--- src/rtl/ingress_port_stage_pkg.sv ---
// ingress_port_stage_pkg: shared switch defaults plus sort-word width and field-offset helpers.
// Defaults come from `PORT_NUB_TOTAL and `DATA_WIDTH when they are not already defined elsewhere.
`ifndef PORT_NUB_TOTAL
`define PORT_NUB_TOTAL 8
`endif
`ifndef DATA_WIDTH
`define DATA_WIDTH 32
`endif

package ingress_port_stage_pkg;
    localparam int DATA_OFF = 0;

    function automatic int width_port(input int pn, input int dw);
        return 1 + 2 * $clog2(pn) + dw;
    endfunction

    function automatic int src_off(input int pn, input int dw);
        return dw + 0 * pn;
    endfunction

    function automatic int dest_off(input int pn, input int dw);
        return dw + $clog2(pn);
    endfunction

    function automatic int valid_off(input int pn, input int dw);
        return dw + 2 * $clog2(pn);
    endfunction
endpackage

--- src/rtl/ingress_port_stage_sync_fifo.sv ---
// sync_fifo: single-clock FIFO with wrapping pointers and an occupancy count.
module sync_fifo #(
    parameter int WIDTH = 8,
    parameter int DEPTH = 4
) (
    input  logic                       clk,
    input  logic                       rst_n,
    input  logic                       push,
    input  logic                       pop,
    input  logic [WIDTH-1:0]           wdata,
    output logic [WIDTH-1:0]           rdata,
    output logic                       full,
    output logic                       empty,
    output logic [$clog2(DEPTH):0]     count
);
    localparam int AW = $clog2(DEPTH);
    localparam int CW = AW + 1;

    logic [WIDTH-1:0] mem [DEPTH];
    logic [AW-1:0]    wptr, rptr;
    logic             do_push, do_pop;

    assign full    = count == CW'(DEPTH);
    assign empty   = count == '0;
    assign do_push = push && !full;
    assign do_pop  = pop && !empty;
    assign rdata   = mem[rptr];

    always_ff @(posedge clk)
        if (do_push) mem[wptr] <= wdata;

    // Power-of-two depth lets the pointers wrap by natural overflow.
    always_ff @(posedge clk) begin
        if (!rst_n) begin
            wptr  <= '0;
            rptr  <= '0;
            count <= '0;
        end else begin
            wptr  <= wptr + AW'(do_push);
            rptr  <= rptr + AW'(do_pop);
            count <= count + CW'(do_push) - CW'(do_pop);
        end
    end
endmodule

--- src/rtl/ingress_port_stage.sv ---
// ingress_port_stage: buffers upstream words and frames one per slot strobe for the sort network.
// Optional INGRESS_STATS_EN adds a saturating issued_cnt output.
module ingress_port_stage
    import ingress_port_stage_pkg::*;
#(
    parameter int PORT_NUB   = `PORT_NUB_TOTAL,
    parameter int DATA_WIDTH = `DATA_WIDTH,
    parameter int PORT_ID    = 0,
    parameter int FIFO_DEPTH = 4
) (
    input  logic                                     clk,
    input  logic                                     rst_n,
    input  logic                                     in_valid,
    output logic                                     in_ready,
    input  logic [$clog2(PORT_NUB)-1:0]              in_dest,
    input  logic [DATA_WIDTH-1:0]                    in_data,
    input  logic                                     slot_en,
    output logic [width_port(PORT_NUB, DATA_WIDTH)-1:0] sort_word,
`ifdef INGRESS_STATS_EN
    output logic [15:0]                              issued_cnt,
`endif
    output logic [$clog2(FIFO_DEPTH):0]              fifo_cnt
);
    localparam int LG = $clog2(PORT_NUB);
    localparam int FW = LG + DATA_WIDTH;
    localparam logic [LG-1:0] SRC = LG'(PORT_ID);

    logic [FW-1:0] head;
    logic          full, empty, push, pop;

    // in_ready depends only on registered occupancy, so full blocks a push even alongside a pop.
    assign in_ready = !full;
    assign push     = in_valid && in_ready;
    assign pop      = slot_en && !empty;

    sync_fifo #(.WIDTH(FW), .DEPTH(FIFO_DEPTH)) u_fifo (
        .clk   (clk),
        .rst_n (rst_n),
        .push  (push),
        .pop   (pop),
        .wdata ({in_dest, in_data}),
        .rdata (head),
        .full  (full),
        .empty (empty),
        .count (fifo_cnt)
    );

    always_ff @(posedge clk) begin
        if (!rst_n) sort_word <= '0;
        else        sort_word <= pop ? {1'b1, head[FW-1 -: LG], SRC, head[DATA_WIDTH-1:0]} : '0;
    end

`ifdef INGRESS_STATS_EN
    always_ff @(posedge clk) begin
        if (!rst_n)                             issued_cnt <= '0;
        else if (pop && issued_cnt != 16'hFFFF) issued_cnt <= issued_cnt + 16'd1;
    end
`endif
endmodule
--- config.mk ---
export PLATFORM = ihp-sg13g2
export DESIGN_NAME = ingress_port_stage
export DESIGN_NICKNAME = d
export VERILOG_FILES = /design/src/rtl/ingress_port_stage_pkg.sv /design/src/rtl/ingress_port_stage_sync_fifo.sv /design/src/rtl/ingress_port_stage.sv
export SDC_FILE = /design/constraint.sdc
export NUM_CORES = 1
export LEC_CHECK = 0
export ABC_AREA = 0
export BUFFER_PORTS_ARGS = -buffer_cell sg13g2_buf_2
export CORE_ASPECT_RATIO = 0.5
export CORE_MARGIN = 35
export CORE_UTILIZATION = 55
export CTS_CLUSTER_SIZE = 6
export DETAILED_ROUTE_END_ITERATION = 10
export PLACE_DENSITY = 0.78
export SYNTH_ARGS = -nofsm -noshare
export SYNTH_HDL_FRONTEND = slang
export SYNTH_HIERARCHICAL = 1
export SYNTH_SLANG_ARGS = --single-unit
--- constraint.sdc ---
create_clock -name clk -period 2.4 [get_ports clk]
set_clock_uncertainty 0.05 [all_clocks]
set_input_delay 0.24 -clock clk [delete_from_list [all_inputs] [get_ports clk]]
set_output_delay 0.24 -clock clk [all_outputs]
set_load 0.01 [all_outputs]
# Word-level counts from Yosys, hierarchy flattened
# Memory sizes are Yosys's and may differ from the RTL's. A register that Yosys moved wholly into a read port is not among the register bits.
# Cells that the tools add are included.
word_totals:
  register_bits: 46
  mem_bits_rw: 140
  n_memories: 1
mem_list:
  columns: ["memory", "words", "word_bits", "rd", "rd_ports_with_merged_regs", "wr", "line_no", "rtl"]
  rows:
  - ["u_fifo.mem", 4, 35, 1, 1, 1, "ingress_port_stage_sync_fifo.sv:19", "logic [WIDTH-1:0] mem [DEPTH];"]
classes:
  addsub: 4
  eq_ne: 1
  muxes: 4
  reduce_logical: 8
op_table:
  columns: ["op", "n"]
  rows:
  - ["two-way mux 39 bit", 1]
  - ["adder 2 x 1 -> 2 bit", 2]
  - ["logical AND 1 bit", 4]
  - ["adder 3 x 1 -> 3 bit", 1]
  - ["equality test 3 bit, second input constant", 1]
  - ["logical NOT 3 bit", 1]
  - ["subtractor 3 x 1 -> 3 bit", 1]
  - ["logical NOT 1 bit", 2]
  - ["two-way mux 1 bit", 2]
  - ["two-way mux 2 bit", 1]
  - ["AND reduction 2 bit", 1]

# Depth between registers and ports, before layout
# Gate-level depths: netlist of the first run.
logic_depth:
  ltp_word: 6
  mapped_depth: 11
  ltp_nobuf: 7

# Cells and area by module
# Netlist of the first run, hierarchy kept.
modules_own_cells:
  columns: ["module", "n_inst", "cells_each", "area_per_inst_um2"]
  rows:
  - ["sync_fifo", 1, 398, 12307.1]
  - ["ingress_port_stage", 1, 120, 2551.0]

# Worst setup path after synthesis of the first run
# Ideal clock, no wire load.
synth_path:
  kind: "flip-flop to flip-flop"
  startpoint: "register u_fifo.count[0]"
  endpoint: "memory u_fifo/mem[1][10] (netlist bit)"
  arrival_ns: 1.246
  setup_slack_ns: 0.982
  stages_incl_launch_ff: 12
  path_buffers: 4
  path_cell_list: "dfrbpq_1 -> buf_16 -> nand2b_2 -> nor2_1 -> nor2b_1 -> buf_8 -> and2_1 -> o21ai_1 -> nor2_1 -> buf_4 -> buf_8 -> mux2_1"
synth_between:
  elab_chain_len: 6
synth_rtl:
  columns: ["item", "line_no", "rtl"]
  rows:
  - ["start: declaration", "ingress_port_stage_sync_fifo.sv:14", "output logic [$clog2(DEPTH):0] count"]
  - ["start signal: assignment", "ingress_port_stage_sync_fifo.sv:41", "count <= count + CW'(do_push) - CW'(do_pop);"]
  - ["equality test 3 bit", "ingress_port_stage_sync_fifo.sv:23", "assign full = count == CW'(DEPTH);"]
  - ["net full", "ingress_port_stage.sv:29", "logic full, empty, push, pop;"]
  - ["logical NOT 1 bit", "ingress_port_stage.sv:32", "assign in_ready = !full;"]
  - ["logical AND 1 bit", "ingress_port_stage.sv:33", "assign push = in_valid && in_ready;"]
  - ["net push", "ingress_port_stage.sv:29", null]
  - ["logical AND 1 bit", "ingress_port_stage_sync_fifo.sv:25", "assign do_push = push && !full;"]
  - ["two-way mux 1 bit", "ingress_port_stage_sync_fifo.sv:30", "if (do_push) mem[wptr] <= wdata;"]
  - ["two-way mux 1 bit (not written as such)", "ingress_port_stage_sync_fifo.sv:30", null]
  - ["end: declaration", "ingress_port_stage_sync_fifo.sv:19", null]
# The timed path passes the listed nets, and every way through them passes these cells.

# Worst setup path after layout of the first run
layout_path:
  startpoint: "register u_fifo.count[0]"
  endpoint: "memory u_fifo/mem[2][3] (netlist bit)"
# The elaborated chain is that of the path after synthesis.

==> results of run 1 <==
-- critical path, delay by kind of cell (launching register included) --
family	cells	cell delay, ns
buffers and inverters	1	0.32
AOI/OAI and AO/OA	1	0.18
DFF	1	0.19
and+or+nand+nor	4	0.69
muxes	1	0.24
-- sequential cells by signal, indices dropped and copies added (netlist names) --
name / cells
sort_word: 36
u_fifo/count: 3
u_fifo/mem: 140
u_fifo/rptr: 2
u_fifo/wptr: 2
-- cells by family after synthesis --
logic type,count (synthesis),share of synthesized area
AO/OA/AOI/OAI,7,0.00464
XOR/XNOR,5,0.00488
buffers and inverters,77,0.0780
flip-flops,183,0.603
multiplexers,175,0.262
other,3,0.00147
AND/OR/NAND/NOR,68,0.0457
-- through the flow --
stage / hold WS, ns / util / cells / cell area [um2] / power, W
after floorplan: 0.249 / - / 701 / 16200 / 0.00610
after global placement: 0.258 / 0.619 / 788 / 16300 / 0.00625
after detailed placement: 0.260 / 0.619 / 788 / 16300 / 0.00630
after CTS: 0.0132 / 0.678 / 846 / 17900 / 0.00924
after global routing: 0.0115 / 0.678 / 846 / 17900 / 0.00950
final: 0.0403 / 0.678 / 846 / 17900 / 0.00919
-- cell usage in the layout, fill, tap and decap left out, types with 2 or more instances in the layout --
master	n
o21ai_1	4
nor3_1	2
nand3_1	4
buf_16	16
buf_2	87
nand2_1	3
nor2b_1	4
dfrbpq_1	183
nor2_1	10
and2_1	5
inv_1	49
nand4_1	3
buf_8	33
mux4_1	35
nor2_2	29
tiehi	183
or2_1	2
nor3_2	2
mux2_2	10
tielo	3
a21oi_1	2
nand3b_1	2
buf_1	36
mux2_1	130
xnor2_1	5
-- report_power, final --
group	switching [W]	internal, W
combinational	0.000288	0.000555
clock	0.000936	0.00199
sequential	0.000263	0.00516
-- layer usage --
metal / share of wire / global-route usage
Metal2: 0.59 / 0.140
Metal3: 0.41 / 0.0817
Metal4: 0.0036 / 0
Metal5: 0 / 0
-- final timing paths --
| path | from | cells past startpoint | slack [ns] | end |
|---|---|---|---|---|
| max | u_fifo/count[0]$_SDFF_PN0_ | 7 | 0.62 | u_fifo/mem[2][3]$_DFFE_PP_ |
| min | in_data[25] | 2 | 0.04 | u_fifo/mem[2][25]$_DFFE_PP_ |
| max reg2reg | u_fifo/count[0]$_SDFF_PN0_ | 7 | 0.62 | u_fifo/mem[2][3]$_DFFE_PP_ |
| min reg2reg | u_fifo/mem[0][11]$_DFFE_PP_ | 1 | 0.27 | u_fifo/mem[0][11]$_DFFE_PP_ |
-- cell type report --
cell class | instances | area (um2) | area share
repair buffers | 124 | 1070 | 0.0596
tie cells | 186 | 1350 | 0.0756
clock buffers | 49 | 1500 | 0.0842
flip-flops and latches | 183 | 8960 | 0.502
inverters | 40 | 218 | 0.0122
multi-input cells | 255 | 4710 | 0.264
clock inverters | 9 | 49.0 | 0.00274
==> results.py, run 1 <==
metrics = {
    "clock_tree": {
        "cts_resized": 0,
        "cts_max_path_buffers": 3,
        "htreeDepth": 5,
        "cts_sinks": 183,
        "cts_hold_buffers": 0,
        "cts_tree": "built",
        "path_clk_slew_ns": 0.03,
        "root_buffer": "buf_8",
        "clk_latency_ns": 0.36,
        "cts-buffers-inserted": 49,
        "cts_setup_buffers": 0,
    },
    "floorplan": {
        "die_width_um": 302,
        "placeableCoreArea_um2": 26300,
        "tapcell.inserted": 0,
        "io_pins": 82,
        "die_area_um2": 56300,
        "initial_core_util": 0.564,
        "rows": 30,
        "die_h_um": 186,
    },
    "setup_path": {
        "critPathMaxStageDelay_ns": 0.32,
        "setup.worst_path.end_class": "register",
        "path_max_fanout": 8,
        "criticalPathCategory": "register to register",
        "path_cells": "nand2b_2 > nor2_1 > nor2b_1 > o21ai_1 > nor3_2 > buf_1 > mux2_2",
        "start_kind": "register",
        "slowest_stage": "nor3_2",
        "cp.arrival_ns": 1.97,
        "worst_ep_required_time_ns": 2.59,
    },
    "route": {
        "wirelength_mm": 22.9,
        "drtIter0Drc": 208,
        "wl_per_cell_um": 27.1,
        "ant_nets": 0,
        "drc": 0,
        "vias": 4397,
        "firstDrtPassIters": 4,
        "viasPerCell": 5.20,
        "dr_wl_metal3_mm": 9.29,
        "metal2Wirelength_mm": 13.5,
        "dr_wl_metal4_um": 83,
    },
    "grt": {
        "grt_usage": 0.0536,
        "grt_pass1_wl_mm": 35.2,
        "first_global_vias": 4957,
        "grt_overflow": 0,
        "grt_max_degree": 17,
        "antenna_found_initial": 0,
    },
    "yosys": {
        "synth.area.top_cells": "dfrbpq_1 (60%), mux2_1 (16%), mux4_1 (9.0%)",
        "netlist_instances": 518,
        "synth_top_area_cell": "dfrbpq_1",
        "yosysWarnings": 4,
        "synth_top_area_share": 0.603,
        "yosys.cell_types.count": 29,
        "ys.flop_type": "dfrbpq_1",
        "syn_avg_cell_area_um2": 28.7,
        "synth_common_cells": "dfrbpq_1 (183), mux2_1 (130), inv_1 (40), mux4_1 (35), nor2_2 (29)",
        "syn_area_um2": 14900,
        "synth.ff_latch_count": 183,
        "ys_seq_area_frac": 0.603,
        "synthMostInstantiatedCell": "dfrbpq_1",
    },
    "run": {
        "max_cap_violations": 0,
    },
    "power_and_ir_drop": {
        "p_leak_nw": 668,
        "peakVddDrop_mv": 3.80,
        "power_density_nw_per_um2": 514,
    },
    "timing": {
        "tns_ns": 0,
        "hold_viol": 0,
        "period_needed_ns": 1.78,
        "drv_slew": 0,
        "drv_fanout": 1,
        "rsz0062_at_grt": "no",
        "post-route-period-util": 0.742,
        "setup_viol": 0,
        "slew_headroom": 0.843,
        "finalWorstSetupSlack_ns": 0.619,
        "fmax_mhz": 561,
        "worst_slew_pin_slew_ns": 0.393,
    },
    "placement": {
        "portBuffers": 78,
        "hpwlAfterDp_mm": 17.3,
        "pre_cts_ws_ns": 0.592,
        "gp_congestion": 0.489,
    },
    "finish": {
        "layout-drive-gt1-share": 0.212,
        "syn2layout_area_growth_pct": 20.2,
        "final_nets": 878,
        "fillers": 1122,
        "antenna_cells": 0,
    },
    "worst_hold_path": {
        "hold_class": "input port to register",
    },
    "outcome": {
        "violations": "max-fanout violations",
        "status": "finished with violations",
    },
}
(Power assumes the default switching activity.)
==> run 2, diff against run 1 <==
==> constraint.sdc (replaced) <==
create_clock -name clk -period 1.7 [get_ports clk]
set_clock_uncertainty 0.05 [all_clocks]
set_input_delay 0.17 -clock clk [delete_from_list [all_inputs] [get_ports clk]]
set_output_delay 0.17 -clock clk [all_outputs]
set_load 0.01 [all_outputs]
==> run 2 against run 1 <==
Net effect:
- combinational power grew 48%
- clock-buffer cell count unchanged
- design area increased by 3.6%
- critical path depth is 2 higher
- fmax grew 18%
- largest power group unchanged
- the flow still finishes with violations (max-fanout violations)
- sequential power grew 41%
- clock power grew 42%
- first-iteration DRC count decreased by 33%
- highest routed layer unchanged
==> results.py, run 2 (synthesized netlist as in run 1, its figures left out) <==
metrics = {
    "outcome": {
        "status": "finished with violations",
        "violations": "max-fanout violations",
    },
    "route": {
        "firstDrtPassIters": 4,
        "wirelength_mm": 23.6,
        "ant_nets": 0,
        "wl_per_cell_um": 26.8,
        "viasPerCell": 5.12,
        "vias": 4503,
        "drtIter0Drc": 140,
        "drc": 0,
    },
    "clock_tree": {
        "root_buffer": "buf_8",
        "clk_latency_ns": 0.37,
        "cts_sinks": 183,
        "cts-buffers-inserted": 49,
        "cts_max_path_buffers": 3,
        "cts_tree": "built",
        "path_clk_slew_ns": 0.03,
        "htreeDepth": 5,
    },
    "setup_path": {
        "path_buf_inv": 2,
        "path_max_fanout": 8,
        "slowest_stage": "buf_1",
        "cp_common_cell": "nor2_1",
        "critPathTopFamily": "simple AND/OR/NAND/NOR gates",
        "criticalPathCategory": "register to register",
        "critPathMaxStageDelay_ns": 0.23,
        "start_kind": "register",
        "worst_ep_required_time_ns": 1.90,
        "setup.worst_path.end_class": "register",
        "path_cells": "nand2b_2 > nor2_1 > nor2b_1 > and2_1 > o21ai_1 > nor2_1 > buf_8 > buf_1 > mux2_1",
        "cp.arrival_ns": 1.71,
    },
    "floorplan": {
        "die_h_um": 186,
        "initial_core_util": 0.564,
        "io_pins": 82,
        "rows": 30,
        "die_area_um2": 56300,
        "tapcell.inserted": 0,
        "die_width_um": 302,
        "placeableCoreArea_um2": 26300,
    },
    "grt": {
        "grt_usage": 0.0559,
        "grt_pass1_wl_mm": 36.7,
        "first_global_vias": 5204,
        "antenna_found_initial": 0,
        "grt_max_degree": 17,
        "grt_overflow": 0,
    },
    "timing": {
        "rsz0062_at_grt": "no",
        "fmax_mhz": 660,
        "finalWorstSetupSlack_ns": 0.184,
        "post-route-period-util": 0.892,
        "tns_ns": 0,
        "drv_fanout": 1,
        "drv_slew": 0,
        "worst_slew_pin_slew_ns": 0.461,
        "hold_viol": 0,
        "setup_viol": 0,
        "period_needed_ns": 1.52,
        "slew_headroom": 0.816,
    },
    "finish": {
        "layout-drive-gt1-share": 0.217,
        "syn2layout_area_growth_pct": 24.6,
        "largest_register": "u_fifo/mem",
        "largest_register_ffs": 140,
        "antenna_cells": 0,
        "seqCellArea_um2": 8960,
        "multi_input_area_um2": 4710,
        "final_nets": 911,
        "reg_top3": "u_fifo/mem: 140 flops, sort_word: 36 flops, u_fifo/count: 3 flops",
        "final_cell_mix": "dfrbpq_1 (183), tiehi (183), mux2_1 (130)",
        "fillers": 1063,
    },
    "power_and_ir_drop": {
        "power_density_nw_per_um2": 704,
        "power_w": 0.0130,
        "peakVddDrop_mv": 6.31,
        "p_leak_nw": 646,
    },
    "placement": {
        "pre_cts_ws_ns": 0.209,
        "gp_congestion": 0.487,
        "hpwlAfterDp_mm": 17.1,
        "portBuffers": 78,
    },
    "worst_hold_path": {
        "hold_class": "input port to register",
    },
    "run": {
        "max_cap_violations": 0,
    },
}
run 2: cell types whose count changed in the layout (fill, tap and decap cells not counted):
cell           previous run  this run
buf_1                    36        22
buf_8                    33        38
dlygate4sd3_1             0        35
buf_2                    87        94
run 2: repair_timing:
item	CTS	global route
setup buffers	0	0
resized for setup	0	0
hold buffers	35	0
endpoints found under the hold margin	140	0
run 2: power by group:
part	switching [W]	internal, W	total [W]
registers	0.000374	0.00728	0.00765
clock network	0.00133	0.00281	0.00414
logic	0.000413	0.000837	0.00125
total	0.00212	0.0109	0.0130
run 2: final cells by class:
class / count / share of cell area
repair buffers: 157 / 0.0927
clock inverters: 9 / 0.00265
tie cells: 186 / 0.0729
flip-flops and latches: 183 / 0.484
clock buffers: 49 / 0.0812
multi-input cells: 255 / 0.255
inverters: 40 / 0.0118
run 2: through the flow:
step	util	instance area, um2	std cells	hold WS, ns
3_3_place_gp	0.622	16400	786	0.258
2_1_floorplan	-	16200	701	0.249
6_report	0.703	18500	879	0.0770
5_1_grt	0.703	18500	879	0.0678
4_1_cts	0.703	18500	879	0.0588
3_5_place_dp	0.622	16400	786	0.260
run 2: path summary, 6_finish.rpt:
| check | start | to | slack, ns | depth (start not counted) |
|---|---|---|---|---|
| setup / recovery | u_fifo/count[0]$_SDFF_PN0_ | u_fifo/mem[1][34]$_DFFE_PP_ | 0.18 | 9 |
| setup reg to reg | u_fifo/count[0]$_SDFF_PN0_ | u_fifo/mem[1][34]$_DFFE_PP_ | 0.18 | 9 |
| hold / removal | rst_n | u_fifo/count[2]$_SDFF_PN0_ | 0.08 | 4 |
| hold reg to reg | u_fifo/mem[3][6]$_DFFE_PP_ | u_fifo/mem[3][6]$_DFFE_PP_ | 0.26 | 1 |
run 2: layer usage:
metal	up-vias	wire [um]	GRT usage
Metal4	0	110	0
Metal5	-	0	0
Metal2	1956	13800	0.146
Metal3	22	9640	0.0851
Metal1	2525	-	-
run 2: worst reg2reg max path, stage by stage (launching register included):
cell and delay, ns:
dfrbpq_1 0.18, nand2b_2 0.10, nor2_1 0.05, nor2b_1 0.12, and2_1 0.12, o21ai_1 0.10, nor2_1 0.12, buf_8 0.11
buf_1 0.23, mux2_1 0.22
==> run 3, diff against run 2 <==
--- a/config.mk
+++ b/config.mk
@@ -7,12 +7,15 @@
 export LEC_CHECK = 0
 export ABC_AREA = 0
 export BUFFER_PORTS_ARGS = -buffer_cell sg13g2_buf_2
+export CELL_PAD_IN_SITES_DETAIL_PLACEMENT = 0
+export CELL_PAD_IN_SITES_GLOBAL_PLACEMENT = 1
 export CORE_ASPECT_RATIO = 0.5
 export CORE_MARGIN = 35
-export CORE_UTILIZATION = 55
+export CORE_UTILIZATION = 51
+export CTS_CLUSTER_DIAMETER = 100
 export CTS_CLUSTER_SIZE = 6
 export DETAILED_ROUTE_END_ITERATION = 10
-export PLACE_DENSITY = 0.78
+export PLACE_DENSITY = 0.86
 export SYNTH_ARGS = -nofsm -noshare
 export SYNTH_HDL_FRONTEND = slang
 export SYNTH_HIERARCHICAL = 1
==> run 3 against run 2 <==
Net effect:
- the run still ends with max-fanout violations unresolved
- power hardly changed
- critical path depth is 3 lower
- combinational power hardly changed
- sequential power hardly changed
- highest routed layer unchanged
==> results.py, run 3 (synthesized netlist as in run 1, its figures left out) <==
metrics = {
    "outcome": {
        "status": "finished with violations",
        "violations": "max-fanout violations",
    },
    "placement": {
        "gp_congestion": 0.495,
        "placed_area_um2": 16400,
        "hpwlAfterDp_mm": 17.5,
        "portBuffers": 78,
    },
    "timing": {
        "drv_slew": 0,
        "fmax_mhz": 658,
        "worst_slew_pin_slew_ns": 0.525,
        "tns_ns": 0,
        "rsz0062_at_grt": "no",
        "hold_viol": 0,
        "post-route-period-util": 0.895,
        "setup_viol": 0,
        "period_needed_ns": 1.52,
        "slew_headroom": 0.791,
        "drv_fanout": 1,
    },
    "setup_path": {
        "path_cells": "buf_1 > nor3_1 > nand3b_1 > buf_8 > buf_1 > nor2_2",
        "critPathMaxStageDelay_ns": 0.47,
        "worst_ep_required_time_ns": 1.89,
        "cp_common_cell": "buf_1",
        "path_max_fanout": 8,
        "start_kind": "register",
        "setup.worst_path.end_class": "register",
        "criticalPathCategory": "register to register",
        "slowest_stage": "nand3b_1",
        "cp.arrival_ns": 1.71,
    },
    "finish": {
        "final_cell_mix": "dfrbpq_1 (183), tiehi (183), mux2_1 (130)",
        "antenna_cells": 0,
        "syn2layout_area_growth_pct": 24.6,
        "largest_register": "u_fifo/mem",
        "layout-drive-gt1-share": 0.210,
        "fin_util": 0.656,
        "final_nets": 914,
        "design_area_um2": 18500,
        "reg_top3": "u_fifo/mem: 140 flops, sort_word: 36 flops, u_fifo/count: 3 flops",
        "largest_register_ffs": 140,
    },
    "floorplan": {
        "rows": 31,
        "placeableCoreArea_um2": 28200,
        "io_pins": 82,
        "tapcell.inserted": 0,
        "die_area_um2": 59400,
        "initial_core_util": 0.526,
        "die_width_um": 311,
        "die_h_um": 191,
    },
    "clock_tree": {
        "cts_setup_buffers": 0,
        "cts_resized": 0,
        "cts_sinks": 183,
        "cts-buffers-inserted": 49,
        "cts_tree": "built",
        "clk_latency_ns": 0.36,
        "cts_max_path_buffers": 3,
        "htreeDepth": 5,
        "path_clk_slew_ns": 0.03,
        "root_buffer": "buf_8",
        "cts_hold_buffers": 35,
    },
    "grt": {
        "grt_pass1_wl_mm": 36.6,
        "first_global_vias": 5177,
        "antenna_found_initial": 0,
        "grt_usage": 0.0528,
        "grt_max_degree": 17,
        "grt_overflow": 0,
    },
    "route": {
        "viasPerCell": 5.11,
        "ant_nets": 0,
        "drc": 0,
        "wirelength_mm": 23.6,
        "vias": 4505,
        "wl_per_cell_um": 26.8,
        "dr_wl_metal4_um": 126,
        "firstDrtPassIters": 4,
        "dr_wl_metal3_mm": 9.53,
        "metal2Wirelength_mm": 14.0,
        "drtIter0Drc": 152,
    },
    "power_and_ir_drop": {
        "power_w": 0.0130,
        "power_density_nw_per_um2": 704,
        "peakVddDrop_mv": 6.35,
        "p_leak_nw": 761,
    },
    "worst_hold_path": {
        "hold_class": "input port to register",
    },
    "run": {
        "max_cap_violations": 0,
    },
}
## run 3: path summary, 6_finish.rpt
| check | startpoint | end | slack [ns] | cells past startpoint |
|---|---|---|---|---|
| worst max-delay path | u_fifo/count[2]$_SDFF_PN0_ | sort_word[4]$_SDFF_PN0_ | 0.18 | 6 |
| worst max register to register | u_fifo/count[2]$_SDFF_PN0_ | sort_word[4]$_SDFF_PN0_ | 0.18 | 6 |
| worst min-delay path | rst_n | u_fifo/rptr[0]$_SDFF_PN0_ | 0.09 | 3 |
| worst min register to register | u_fifo/mem[3][29]$_DFFE_PP_ | u_fifo/mem[3][29]$_DFFE_PP_ | 0.26 | 1 |
## run 3: power breakdown
| group | internal (W) | total [W] | switching, W |
|---|---|---|---|
| Sequential | 0.00728 | 0.00765 | 0.000373 |
| Clock | 0.00281 | 0.00415 | 0.00134 |
| Combinational | 0.000832 | 0.00124 | 0.000406 |
| Total | 0.0109 | 0.0130 | 0.00212 |
## run 3: worst max-delay path, delay by kind of cell (launching register included)
family                 cells  cell delay, ns
AND/OR/NAND/NOR            3            0.64
buffers and inverters      3            0.52
flip-flops                 1            0.19
## run 3: layout make-up
type / instances / area [um2]
fill: 1228 / 9720
sequential: 183 / 8960
multi-input combinational: 255 / 4710
timing repair buffer: 160 / 1720
clock buffer: 49 / 1500
tie: 186 / 1350
inverter: 40 / 218
clock inverter: 9 / 49.0
## run 3: through the flow
| stage | hold slack, ns | instances | setup slack [ns] |
|---|---|---|---|
| finish | 0.0866 | 882 | 0.179 |
| global route | 0.0991 | 882 | 0.0543 |
| CTS | 0.0752 | 882 | 0.168 |
| detailed placement | 0.260 | 789 | 0.184 |
| global placement | 0.258 | 789 | 0.171 |
| floorplan | 0.249 | 701 | 0.282 |
## run 3: routing by layer
metal,part of all wire,GRT usage
Metal5,0,0
Metal4,0.0053,0
Metal3,0.40,0.0802
Metal2,0.59,0.137
